[src/rtl/fetch_decode.sv]
// rtl/fetch_decode.sv - instruction fetch and field decode stage with one-entry skid buffer
module fetch_decode #(
    parameter int         PC_W    = 8,
    parameter logic [3:0] HALT_OP = 4'hF
) (
    input  logic            clk,
    input  logic            rst_n,
    output logic [PC_W-1:0] imem_addr,
    output logic            imem_rd_en,
    input  logic [7:0]      imem_rdata,
    input  logic            stall,
    input  logic            redirect,
    input  logic [PC_W-1:0] redirect_pc,
    output logic            dec_valid,
    output logic [PC_W-1:0] dec_pc,
    output logic [3:0]      dec_opcode,
    output logic [1:0]      dec_rs,
    output logic [1:0]      dec_rt,
    output logic [1:0]      dec_imm,
    output logic            halted
);

    localparam logic [PC_W-1:0] PC_ONE = PC_W'(1);

    logic [PC_W-1:0] pc;
    logic            inflight;
    logic [PC_W-1:0] inflight_pc;
    logic            d_valid;
    logic [7:0]      d_instr;
    logic [PC_W-1:0] d_pc;
    logic            skid_valid;
    logic [7:0]      skid_instr;
    logic [PC_W-1:0] skid_pc;
    logic            halted_q;

    logic consume;
    logic d_free;
    logic resp;
    logic resp_halt;

    // Issue only when the skid is empty, so at most one response can ever be
    // waiting behind a stalled D register; reset forces the strobe low at once.
    assign imem_rd_en = rst_n && !halted_q && !stall && !skid_valid && !redirect;
    assign imem_addr  = pc;

    assign consume   = d_valid && !stall;
    assign d_free    = !d_valid || consume;
    assign resp      = inflight && !halted_q && !redirect;
    assign resp_halt = resp && (imem_rdata[7:4] == HALT_OP);

    assign dec_valid  = d_valid;
    assign dec_pc     = d_pc;
    assign dec_opcode = d_instr[7:4];
    assign dec_rs     = d_instr[3:2];
    assign dec_rt     = d_instr[1:0];
    assign dec_imm    = d_instr[1:0];
    assign halted     = halted_q;

    // Program counter, in-flight tracking, D/skid pipeline and halt flag.
    always_ff @(posedge clk or negedge rst_n) begin
        if (!rst_n) begin
            pc          <= '0;
            inflight    <= 1'b0;
            inflight_pc <= '0;
            d_valid     <= 1'b0;
            d_instr     <= '0;
            d_pc        <= '0;
            skid_valid  <= 1'b0;
            skid_instr  <= '0;
            skid_pc     <= '0;
            halted_q    <= 1'b0;
        end else if (redirect) begin
            // Redirect flushes everything and drops the response arriving now.
            pc         <= redirect_pc;
            inflight   <= 1'b0;
            d_valid    <= 1'b0;
            skid_valid <= 1'b0;
            halted_q   <= 1'b0;
        end else begin
            inflight    <= imem_rd_en;
            inflight_pc <= pc;
            if (imem_rd_en) begin
                pc <= pc + PC_ONE;
            end

            if (d_free) begin
                if (skid_valid) begin
                    // Older skid entry goes first; a new response backfills skid.
                    d_valid    <= 1'b1;
                    d_instr    <= skid_instr;
                    d_pc       <= skid_pc;
                    skid_valid <= resp;
                    if (resp) begin
                        skid_instr <= imem_rdata;
                        skid_pc    <= inflight_pc;
                    end
                end else if (resp) begin
                    d_valid <= 1'b1;
                    d_instr <= imem_rdata;
                    d_pc    <= inflight_pc;
                end else begin
                    d_valid <= 1'b0;
                end
            end else if (resp) begin
                // D is held by stall; park the response.
                skid_valid <= 1'b1;
                skid_instr <= imem_rdata;
                skid_pc    <= inflight_pc;
            end

            if (resp_halt) begin
                halted_q <= 1'b1;
            end
        end
    end

endmodule

[config.mk]
export PLATFORM = ihp-sg13g2
export DESIGN_NAME = fetch_decode
export DESIGN_NICKNAME = d
export VERILOG_FILES = /design/src/rtl/fetch_decode.sv
export SDC_FILE = /design/constraint.sdc
export NUM_CORES = 1
export LEC_CHECK = 0
export ABC_AREA = 1
export BUFFER_PORTS_ARGS = -buffer_cell sg13g2_buf_2
export CAP_MARGIN = 20
export CORE_ASPECT_RATIO = 0.8
export CORE_UTILIZATION = 59
export DETAILED_ROUTE_END_ITERATION = 8
export PLACE_DENSITY = 0.86
export SLEW_MARGIN = 20
export SYNTH_ARGS = -nofsm -noshare
export SYNTH_HDL_FRONTEND = slang
export SYNTH_SLANG_ARGS = --single-unit
[constraint.sdc]
create_clock -name clk -period 1.35 [get_ports clk]
set_input_delay 0.27 -clock clk [delete_from_list [all_inputs] [get_ports clk]]
set_output_delay 0.27 -clock clk [all_outputs]
set_load 0.02 [all_outputs]
==> results.md, run 1 <==
* Synth cell types at 23
* Area of the multi-input gates at 1480 µm²
* Remaining DRCs at 0
* CTS Buffer Depth at 2
* Largest net degree at the start of global routing at 9
* CP max-delay cell: dfrbpq_1
* First-pass iteration count of the detailed router at 4
* CP required at 1.08 ns
* Post-synth net total at 275
* Placement Rows at 20
* First-pass GRT wire length at 12100 µm
* Final slew viol count at 0
* PwrDens at 691 nW/µm²
* Min Tclk post-route at 1.19 ns
* Tapcells at 0
* Antenna cells at 0
* Setup Skew at 0.00310 ns
* Overflow after GRT at 0
* Remaining antenna violation count after routing at 0
* Setup tns final at 0 ns
* Crit-path max FO at 5
* Sequential area share after synthesis at 58.0%
* Type of the tightest min-delay check: in2reg
* Initial Util at 60.5%
* Final Hold Viols at 0
* Final number of setup-violating endpoints at 0
* Fillers at 352
* Height of the die at 112 µm
* Synth Register Bits at 52
* Metal4 Track Usage GR at 0%
* Commonest non-fill, non-tap cell in the layout: nand2_1
* Clock root buffer: buf_4
* Final Wtd Congestion at 0.514
* Gr usage total at 7.36%
* Routing usage on Metal2 at 19.8%
* Placed instance area at 4870 µm²
* Buf/Inv on CP at 3
* Avg Vias per Cell at 5.71
* Vias in the first global route at 1885
* Vias at about 1900
* Fmax at 0.838 GHz
* Status: completed
* Initial antenna violation count at 0
* Clock slew at reported path FFs at about 0.050 ns
* CP delay by family, top: simple AND/OR/NAND/NOR gates
* I/O pin cnt at 49
* # hold bufs at CTS at 0
* Clock Power Share at 16.4%
* Die X at 131 µm
* Area Growth Syn to Fin at 14.3%
* WL final at between 7000 and 8000 µm
* Die area at 14700 µm²
* CTS Buf Count at 9
* Seq pwr share at 69.7%
* RSZ-0062 raised after global routing: false
* Pint at 2.81 mW
* Post-CTS Setup Inserts at 0
* Max-cap violations at 0
* Crit start category: flip-flop
* Share of layout cells above drive strength 1 at 22.5%
* Most frequent cells in the layout: 59 x nand2_1, 52 x dfrbpq_1, 51 x buf_2
* Worst setup path class: reg2out
* VDD IR max at 9.67 mV
* Switching Share at 19.1%
* Post-route cell area at 5020 µm²
* PostCTS Resize Cnt at 0
* Clock sink count at 52
* Worst slew pin tran at 0.273 ns
* CP Cell Sequence: inv_4, nand2_2, nor2_2, nand3_1, inv_4, buf_2
* Leakage power at 167 nW
* Slew headroom at 89.1%
* Core Region at 7260 µm²
* WP data arrival at ~0.92 ns
* Metal3 Use GR at 11.0%
* CP endpoint kind: output port
* Period utilisation layout at 88.4%
* Power share of the combinational group at between 10% and 20%
* Slowest stage delay, CP at approximately 0.21 ns
* Pins over their fanout limit at 0
* Nets at 347
* H-Tree Depth at 3
* YS warnings at 1
* WL/cell at 22.9 µm
* Worst path most repeated cell: inv_4
* Mean post-synth cell area at 17.2 µm²
* Cells after synthesis at 255
* Switch Pwr at 664 µW
* Most Used Layer, Global Route: Metal2
* 1st-iter DRT viols at 105
* Port bufs at 48
* Cell Area, Synth at 4390 µm²
* CTS tree: built
* Storage element area at 2550 µm²
* Final HPWL DP at around 6000 µm
* Worst skew pair latency at 0.23 ns
[flip-flops by register name (all words and copies together), names as in the netlist]
signal,flops
skid_valid,1
d_instr,8
imem_addr,8
skid_pc,8
inflight_pc,8
halted,1
dec_pc,8
skid_instr,8
dec_valid,1
inflight,1
[worst register-to-register path, stage by stage (launching register included)]
cell      delay [ns]
dfrbpq_1        0.28
inv_4           0.05
o21ai_1         0.04
nand3_1         0.25
buf_1           0.21
o21ai_1         0.13
[synthesized netlist by cell type]
library cell  number  area (µm²)
nand2_1           59         428
dfrbpq_1          52        2550
o21ai_1           40         363
inv_1             28         152
mux2_1            16         290
nand3_1           14         127
a21oi_1            7        63.5
buf_1              7        50.8
nand2_2            5        54.4
nor2_1             5        36.3
buf_2              3        27.2
buf_8              3        70.8
inv_4              3        32.7
inv_2              2        14.5
nor2_2             2        21.8
nor3_2             2        32.7
a22oi_1            1        10.8
buf_4              1        14.5
nand2b_1           1        9.07
nand4_1            1        10.9
nor3_1             1        9.07
nor4_1             1        10.9
xnor2_1            1        14.5
[routing by layer]
metal | wire, µm | vias to the layer above | part of all wire [%]
Metal1 | - | 1012 | -
Metal2 | 4130 | 835 | 55
Metal3 | 3270 | 32 | 44
Metal4 | 121 | 0 | 1.6
Metal5 | 0 | - | 0
[final cells by class]
class / count / share of cell area, %
clock inverters: 4 / 0.434
flip-flops and latches: 52 / 50.8
repair buffers: 75 / 12.7
clock buffers: 9 / 2.60
multi-input cells: 156 / 29.5
inverters: 33 / 3.98
[power by group through the flow]
stage | Clock (mW) | Combinational (mW) | Sequential, mW
floorplan | 0 | 0.190 | 2.52
global placement | 0 | 0.478 | 2.44
detailed placement | 0 | 0.488 | 2.45
CTS | 0.584 | 0.491 | 2.42
global route | 0.639 | 0.530 | 2.43
finish | 0.570 | 0.483 | 2.42
[cells by family after synthesis]
family / after synthesis / synth area share (%)
xor+xnor: 1 / 0.330
buf+inv: 47 / 8.26
simple gates: 91 / 16.9
compound gates: 48 / 9.95
flops: 52 / 58.0
mux: 16 / 6.61
[worst paths after layout]
check                               from  cells past startpoint  slack (ns)              to
max                               halted                      6        0.16      imem_rd_en
min in group asynchronous          rst_n                      1        0.26  inflight_pc[5]
max in group asynchronous          rst_n                      4        0.42       dec_pc[3]
min reg2reg                skid_instr[4]                      2        0.30   skid_instr[4]
max reg2reg                   skid_valid                      5        0.25   skid_instr[1]
min                             redirect                      2        0.20          halted
[through the flow]
step           utilization [%]  hold slack, ns  power, mW  cells  setup WS (ns)
3_3_place_gp              67.1           0.277       2.92    316          0.144
3_5_place_dp              67.1           0.285       2.93    316          0.125
6_report                  69.2           0.199       3.47    329          0.156
5_1_grt                   69.2           0.188       3.60    329         0.0814
2_1_floorplan                -           0.268       2.71    255          0.391
4_1_cts                   69.2           0.190       3.50    329          0.143
Note: power is estimated with default switching activity, not from simulation.
==> run 2: changes to the inputs <==
==> constraint.sdc (replaced) <==
create_clock -name clk -period 1.35 [get_ports clk]
set_input_delay 0.135 -clock clk [delete_from_list [all_inputs] [get_ports clk]]
set_output_delay 0.135 -clock clk [all_outputs]
set_load 0.02 [all_outputs]
==> run 2 against run 1 <==
Final area is essentially flat. Register-to-register slack about the same. Sequential share of layout area is essentially flat. Sequential power is essentially flat. Clock power shrank 0.7%. Flip-flop and latch count stayed put. Critical path depth increased by 2. Setup slack improved by 0.028 ns. Hold slack got worse by 0.12 ns. Clock-buffer cell count did not move. Critical path type unchanged. Highest routed layer unchanged.
==> results.md, run 2 (synthesized netlist as in run 1, its figures left out) <==
* Height of the die at 112 µm (unchanged)
* Nets at 346 (was 347)
* Gr usage total at 6.90% (was 7.36%)
* Largest net degree at the start of global routing at 9 (unchanged)
* CP Cell Sequence: inv_4, nand2_2, nor2_2, nand3_1, buf_4, inv_4, buf_1, buf_2 (was inv_4, nand2_2, nor2_2, nand3_1, inv_4, buf_2)
* PwrDens at 690 nW/µm² (was 691 nW/µm²)
* Remaining antenna violation count after routing at 0 (unchanged)
* Commonest non-fill, non-tap cell in the layout: nand2_1 (unchanged)
* First-pass GRT wire length at 11500 µm (was 12100 µm)
* Tapcells at 0 (unchanged)
* Setup Skew at 0.00645 ns (was 0.00310 ns)
* Clock sink count at 52 (unchanged)
* Worst reg-to-reg path cell count at 6 (was 5)
* CP required at 1.22 ns (was 1.08 ns)
* Crit-path max FO at 8 (was 5)
* Fillers at 347 (was 352)
* VDD IR max at 6.11 mV (was 9.67 mV)
* I/O pin cnt at 49 (unchanged)
* Worst slew pin tran at 0.237 ns (was 0.273 ns)
* Wl on Metal2 at 3510 µm (was 4130 µm)
* Placed Cells at 313 (was 316)
* Final instance count without filler cells at 328 (was 329)
* Area Growth Syn to Fin at 14.3% (about the same)
* Status: completed (unchanged)
* # hold bufs at CTS at 0 (unchanged)
* Final slew viol count at 0 (unchanged)
* Final Hold Viols at 0 (unchanged)
* Crit start category: flip-flop (unchanged)
* Hold Crit Depth at 3 (was 2)
* Antenna cells at 0 (unchanged)
* CTS Buf Count at 9 (unchanged)
* Die area at 14700 µm² (unchanged)
* Slowest stage delay, CP at 0.22 ns (was 0.21 ns)
* WP depth at 8 (was 6)
* Setup tns final at 0 ns (unchanged)
* Worst path most repeated cell: inv_4 (unchanged)
* Fmax at 0.858 GHz (was 0.838 GHz)
* Clock slew at reported path FFs at 0.05 ns (about the same)
* Remaining DRCs at 0 (unchanged)
* Placement Rows at 20 (unchanged)
* Final number of setup-violating endpoints at 0 (unchanged)
* RSZ-0062 raised after global routing: false (unchanged)
* Buf/Inv on CP at 5 (was 3)
* Final HPWL DP at 5740 µm (was 5990 µm)
* Vias in the first global route at 1893 (was 1885)
* Final Wtd Congestion at 0.524 (was 0.514)
* 1st-iter DRT viols at 71 (was 105)
* Period utilisation layout at 86.4% (was 88.4%)
* Pins over their fanout limit at 0 (unchanged)
* Min Tclk post-route at 1.17 ns (was 1.19 ns)
* CP endpoint kind: output port (unchanged)
* Port bufs at 48 (unchanged)
* Routed wl Metal3 at 3160 µm (was 3270 µm)
* Most frequent cells in the layout: 59 x nand2_1, 52 x dfrbpq_1, 48 x buf_2 (was 59 x nand2_1, 52 x dfrbpq_1, 51 x buf_2)
* Initial antenna violation count at 0 (unchanged)
* WL final at 7030 µm (was 7520 µm)
* WP data arrival at 1.03 ns (was 0.92 ns)
* CTS Buffer Depth at 2 (unchanged)
* Leakage power at 168 nW (was 167 nW)
* CTS tree: built (unchanged)
* Max-cap violations at 0 (unchanged)
* CP max-delay cell: dfrbpq_1 (unchanged)
* Avg Vias per Cell at 5.65 (was 5.71)
* Core Region at 7260 µm² (unchanged)
* Worst skew pair latency at 0.23 ns (about the same)
* Overflow after GRT at 0 (unchanged)
* CP delay by family, top: buffers and inverters (was simple AND/OR/NAND/NOR gates)
* Metal4 WL at 357 µm (was 121 µm)
* Die X at 131 µm (unchanged)
* Type of the tightest min-delay check: in2reg (unchanged)
* Clock root buffer: buf_4 (unchanged)
* Worst setup path class: reg2out (unchanged)
* Share of layout cells above drive strength 1 at 22.3% (was 22.5%)
* Vias at 1854 (was 1879)
* WL/cell at 21.4 µm (was 22.9 µm)
* Slew headroom at 90.6% (was 89.1%)
* First-pass iteration count of the detailed router at 4 (unchanged)
* Initial Util at 60.5% (unchanged)
* H-Tree Depth at 3 (unchanged)
## run 2: cell count changes in the layout (fill, tap and decap cells not counted), sizes merged
| cell | previous run | this run |
|---|---|---|
| buf | 84 | 83 |
## run 2: worst paths after layout
path                                      from        endpoint  slack (ns)
worst max-delay path                    halted      imem_rd_en        0.18
worst min-delay path            redirect_pc[0]    imem_addr[0]        0.08
worst max register to register      skid_valid      skid_pc[1]        0.26
worst min register to register      skid_pc[6]      skid_pc[6]        0.30
max in group asynchronous                rst_n      skid_pc[1]        0.51
min in group asynchronous                rst_n  inflight_pc[7]        0.11
## run 2: cell type report
class / instances / area (µm²) / area share (%)
Clock buffer: 9 / 131 / 2.60
Clock inverter: 4 / 21.8 / 0.434
Inverter: 33 / 200 / 3.98
Multi-Input combinational cell: 156 / 1480 / 29.5
Sequential cell: 52 / 2550 / 50.7
Timing Repair Buffer: 74 / 639 / 12.7
## run 2: where the power goes
part	switching (mW)	internal (mW)
logic	0.264	0.211
clock network	0.311	0.255
registers	0.0813	2.34
total	0.657	2.81
## run 2: repair_timing
action                     CTS  global route
gates resized for setup      0             0
setup endpoints to repair    0             1
setup buffers                0             2
## run 2: per-stage QoR
stage          setup WS, ns  hold WS, ns  utilization, %  area (µm²)  total power [mW]
2_1_floorplan         0.391        0.232               -        4390              2.71
3_3_place_gp          0.287        0.277            66.8        4850              2.92
3_5_place_dp          0.257        0.282            66.8        4850              2.94
4_1_cts              0.0922       0.0615            68.9        5000              3.49
5_1_grt              0.0721       0.0543            69.2        5020              3.59
6_report              0.184       0.0754            69.2        5020              3.46
## run 2: metal layers
metal / part of all wire [%] / track usage (%)
Metal5: 0 / 0
Metal4: 5.1 / 0.166
Metal3: 45 / 11.0
Metal2: 50 / 17.4
## run 2: worst min-delay path, stage by stage
cell and delay, ns:
buf_2 0.06, nand2_1 0.03, nand2_1 0.04
==> run 3: changes to the inputs <==
Settings changed: CTS_CLUSTER_DIAMETER set to 150, REMOVE_ABC_BUFFERS set to 1.
==> run 3 against run 2 <==
Critical path depth fell by 3. Clock-buffer cell count did not move. Hold slack got worse by 0.0020 ns. Global-route usage increased by 0.31 points. Highest routed layer unchanged. Flip-flop and latch count did not move. Combinational power up 0.8%. Sequential share of layout area is 0.11 points higher.
==> results.md, run 3 (synthesized netlist as in run 1, its figures left out) <==
* CP delay by family, top: buffers and inverters (unchanged)
* CTS Buf Count at 9 (unchanged)
* Clock root buffer: buf_4 (unchanged)
* 1st-iter DRT viols at 103 (was 71)
* Crit-path max FO at 8 (unchanged)
* Period utilisation layout at 78.5% (was 86.4%)
* Worst setup path class: reg2reg (was reg2out)
* CP required at 1.45 ns (was 1.22 ns)
* Overflow after GRT at 0 (unchanged)
* Worst flop-to-flop path endpoint: skid_pc[1] (unchanged)
* Hold Crit Depth at 3 (unchanged)
* Setup Skew at 0.00419 ns (was 0.00645 ns)
* PostCTS Resize Cnt at 0 (unchanged)
* Routed wl Metal3 at 3510 µm (was 3160 µm)
* Tapcells at 0 (unchanged)
* Remaining DRCs at 0 (unchanged)
* Core Region at 7260 µm² (unchanged)
* Worst path most repeated cell: o21ai_1 (was inv_4)
* CP Cell Sequence: inv_1, o21ai_1, nand3_1, buf_1, o21ai_1 (was inv_4, nand2_2, nor2_2, nand3_1, buf_4, inv_4, buf_1, buf_2)
* Final number of setup-violating endpoints at 0 (unchanged)
* Power share of the combinational group at 13.8% (was 13.7%)
* Crit start category: flip-flop (unchanged)
* Leakage power at 168 nW (about the same)
* Port bufs at 48 (unchanged)
* Hold path start: redirect_pc[0] (unchanged)
* Gr usage total at 7.21% (was 6.90%)
* Pins over their fanout limit at 0 (unchanged)
* Fmax at 0.944 GHz (was 0.858 GHz)
* Initial Util at 60.5% (unchanged)
* Fillers at 344 (was 347)
* Wl on Metal2 at 3620 µm (was 3510 µm)
* PwrDens at 692 nW/µm² (was 690 nW/µm²)
* H-Tree Depth at 3 (unchanged)
* Hold Path Sink: imem_addr[0] (unchanged)
* Min Tclk post-route at 1.06 ns (was 1.17 ns)
* CTS tree: built (unchanged)
* Commonest non-fill, non-tap cell in the layout: nand2_1 (unchanged)
* Switching Share at 19.0% (about the same)
* Clock Power Share at 16.4% (was 16.3%)
* Area Growth Syn to Fin at 14.0% (was 14.3%)
* Most frequent cells in the layout: 59 x nand2_1, 52 x dfrbpq_1, 50 x buf_2 (was 59 x nand2_1, 52 x dfrbpq_1, 48 x buf_2)
* Height of the die at 112 µm (unchanged)
* Slowest stage delay, CP at 0.25 ns (was 0.22 ns)
* Share of layout cells above drive strength 1 at 22.3% (unchanged)
* CP endpoint kind: flip-flop (was output port)
* Clock slew at reported path FFs at 0.05 ns (about the same)
* Max-cap violations at 0 (unchanged)
* Die X at 131 µm (unchanged)
* Nets at 346 (unchanged)
* Final Hold Viols at 0 (unchanged)
* Final HPWL DP at 5680 µm (was 5740 µm)
* RSZ-0062 raised after global routing: false (unchanged)
* Type of the tightest min-delay check: in2reg (unchanged)
* I/O pin cnt at 49 (unchanged)
* Vias in the first global route at 1963 (was 1893)
* Reg2reg setup slack at 0.29 ns (was 0.26 ns)
* Worst slew pin tran at 0.270 ns (was 0.237 ns)
* Worst skew pair latency at 0.23 ns (about the same)
* Largest net degree at the start of global routing at 9 (unchanged)
* Final slew viol count at 0 (unchanged)
* Switch Pwr at 659 µW (was 657 µW)
* Setup tns final at 0 ns (unchanged)
* Buf/Inv on CP at 2 (was 5)
* CTS Buffer Depth at 2 (unchanged)
* WL final at 7330 µm (was 7030 µm)
* RR Startpoint: dec_valid (was skid_valid)
* Pint at 2.81 mW (about the same)
* Worst reg-to-reg path cell count at 5 (was 6)
* WL/cell at 22.3 µm (was 21.4 µm)
* Clock sink count at 52 (unchanged)
* First-pass GRT wire length at 11700 µm (was 11500 µm)
* Antenna cells at 0 (unchanged)
* Post-CTS Setup Inserts at 0 (unchanged)
* Avg Vias per Cell at 5.67 (was 5.65)
* VDD IR max at 5.74 mV (was 6.11 mV)
* Final Wtd Congestion at 0.515 (was 0.524)
* First-pass iteration count of the detailed router at 4 (unchanged)
* Status: completed (unchanged)
* Die area at 14700 µm² (unchanged)
* Slew headroom at 89.2% (was 90.6%)
* WP data arrival at 1.15 ns (was 1.03 ns)
* Vias at 1861 (was 1854)
* Placement Rows at 20 (unchanged)
* Metal4 WL at 207 µm (was 357 µm)
* Initial antenna violation count at 0 (unchanged)
* Total chip power at 3.47 mW (was 3.46 mW)
* # hold bufs at CTS at 0 (unchanged)
* Remaining antenna violation count after routing at 0 (unchanged)
* Seq pwr share at 69.7% (was 69.9%)
* CP max-delay cell: nand3_1 (was dfrbpq_1)
## run 3: worst max-delay path by stage
| stage | from | end | cells after the start |
|---|---|---|---|
| 2_1_floorplan | skid_valid | skid_instr[0] | 4 |
| 3_3_place_gp | rst_n | d_instr[0] | 4 |
| 3_5_place_dp | rst_n | d_instr[2] | 4 |
| 4_1_cts | halted | imem_rd_en | 6 |
| 5_1_grt | dec_valid | skid_pc[1] | 5 |
| 6_report | dec_valid | skid_pc[1] | 5 |
## run 3: routing by layer
metal,track usage [%],share of wire (%),vias to the layer above
Metal5,0,0,-
Metal4,0.596,2.8,0
Metal3,12.2,48,34
Metal2,16.8,49,820
Metal1,-,-,1007
## run 3: cell type report
type                       count  area, µm²  share of cell area (%)
sequential                    52       2550                    50.9
multi-input combinational    156       1480                    29.6
timing repair buffer          74        628                    12.5
inverter                      33        200                    3.98
clock buffer                   9        131                    2.61
clock inverter                 4       21.8                   0.435
## run 3: power groups by stage
stage                     Combinational [mW]  Sequential [mW]  Clock [mW]
after CTS                              0.489             2.42       0.588
final                                  0.480             2.42       0.569
after floorplan                        0.167             2.53           0
after detailed placement               0.485             2.44           0
after global routing                   0.525             2.43       0.642
after global placement                 0.477             2.44           0
## run 3: tightest hold or removal path: cells and delay by family
kind          cells  cell delay, ns
buf+inv           1            0.06
simple gates      2            0.09
## run 3: metrics by stage
| stage | hold WS (ns) | instance area, µm² | setup slack [ns] | utilization (%) | std cells |
|---|---|---|---|---|---|
| 4_1_cts | 0.0659 | 5010 | 0.275 | 69.0 | 328 |
| 5_1_grt | 0.0600 | 5010 | 0.142 | 69.0 | 328 |
| 3_5_place_dp | 0.284 | 4860 | 0.281 | 66.9 | 315 |
| 2_1_floorplan | 0.188 | 4230 | -0.259 | - | 241 |
| 6_report | 0.0734 | 5010 | 0.291 | 69.0 | 328 |
| 3_3_place_gp | 0.277 | 4860 | 0.295 | 66.9 | 315 |
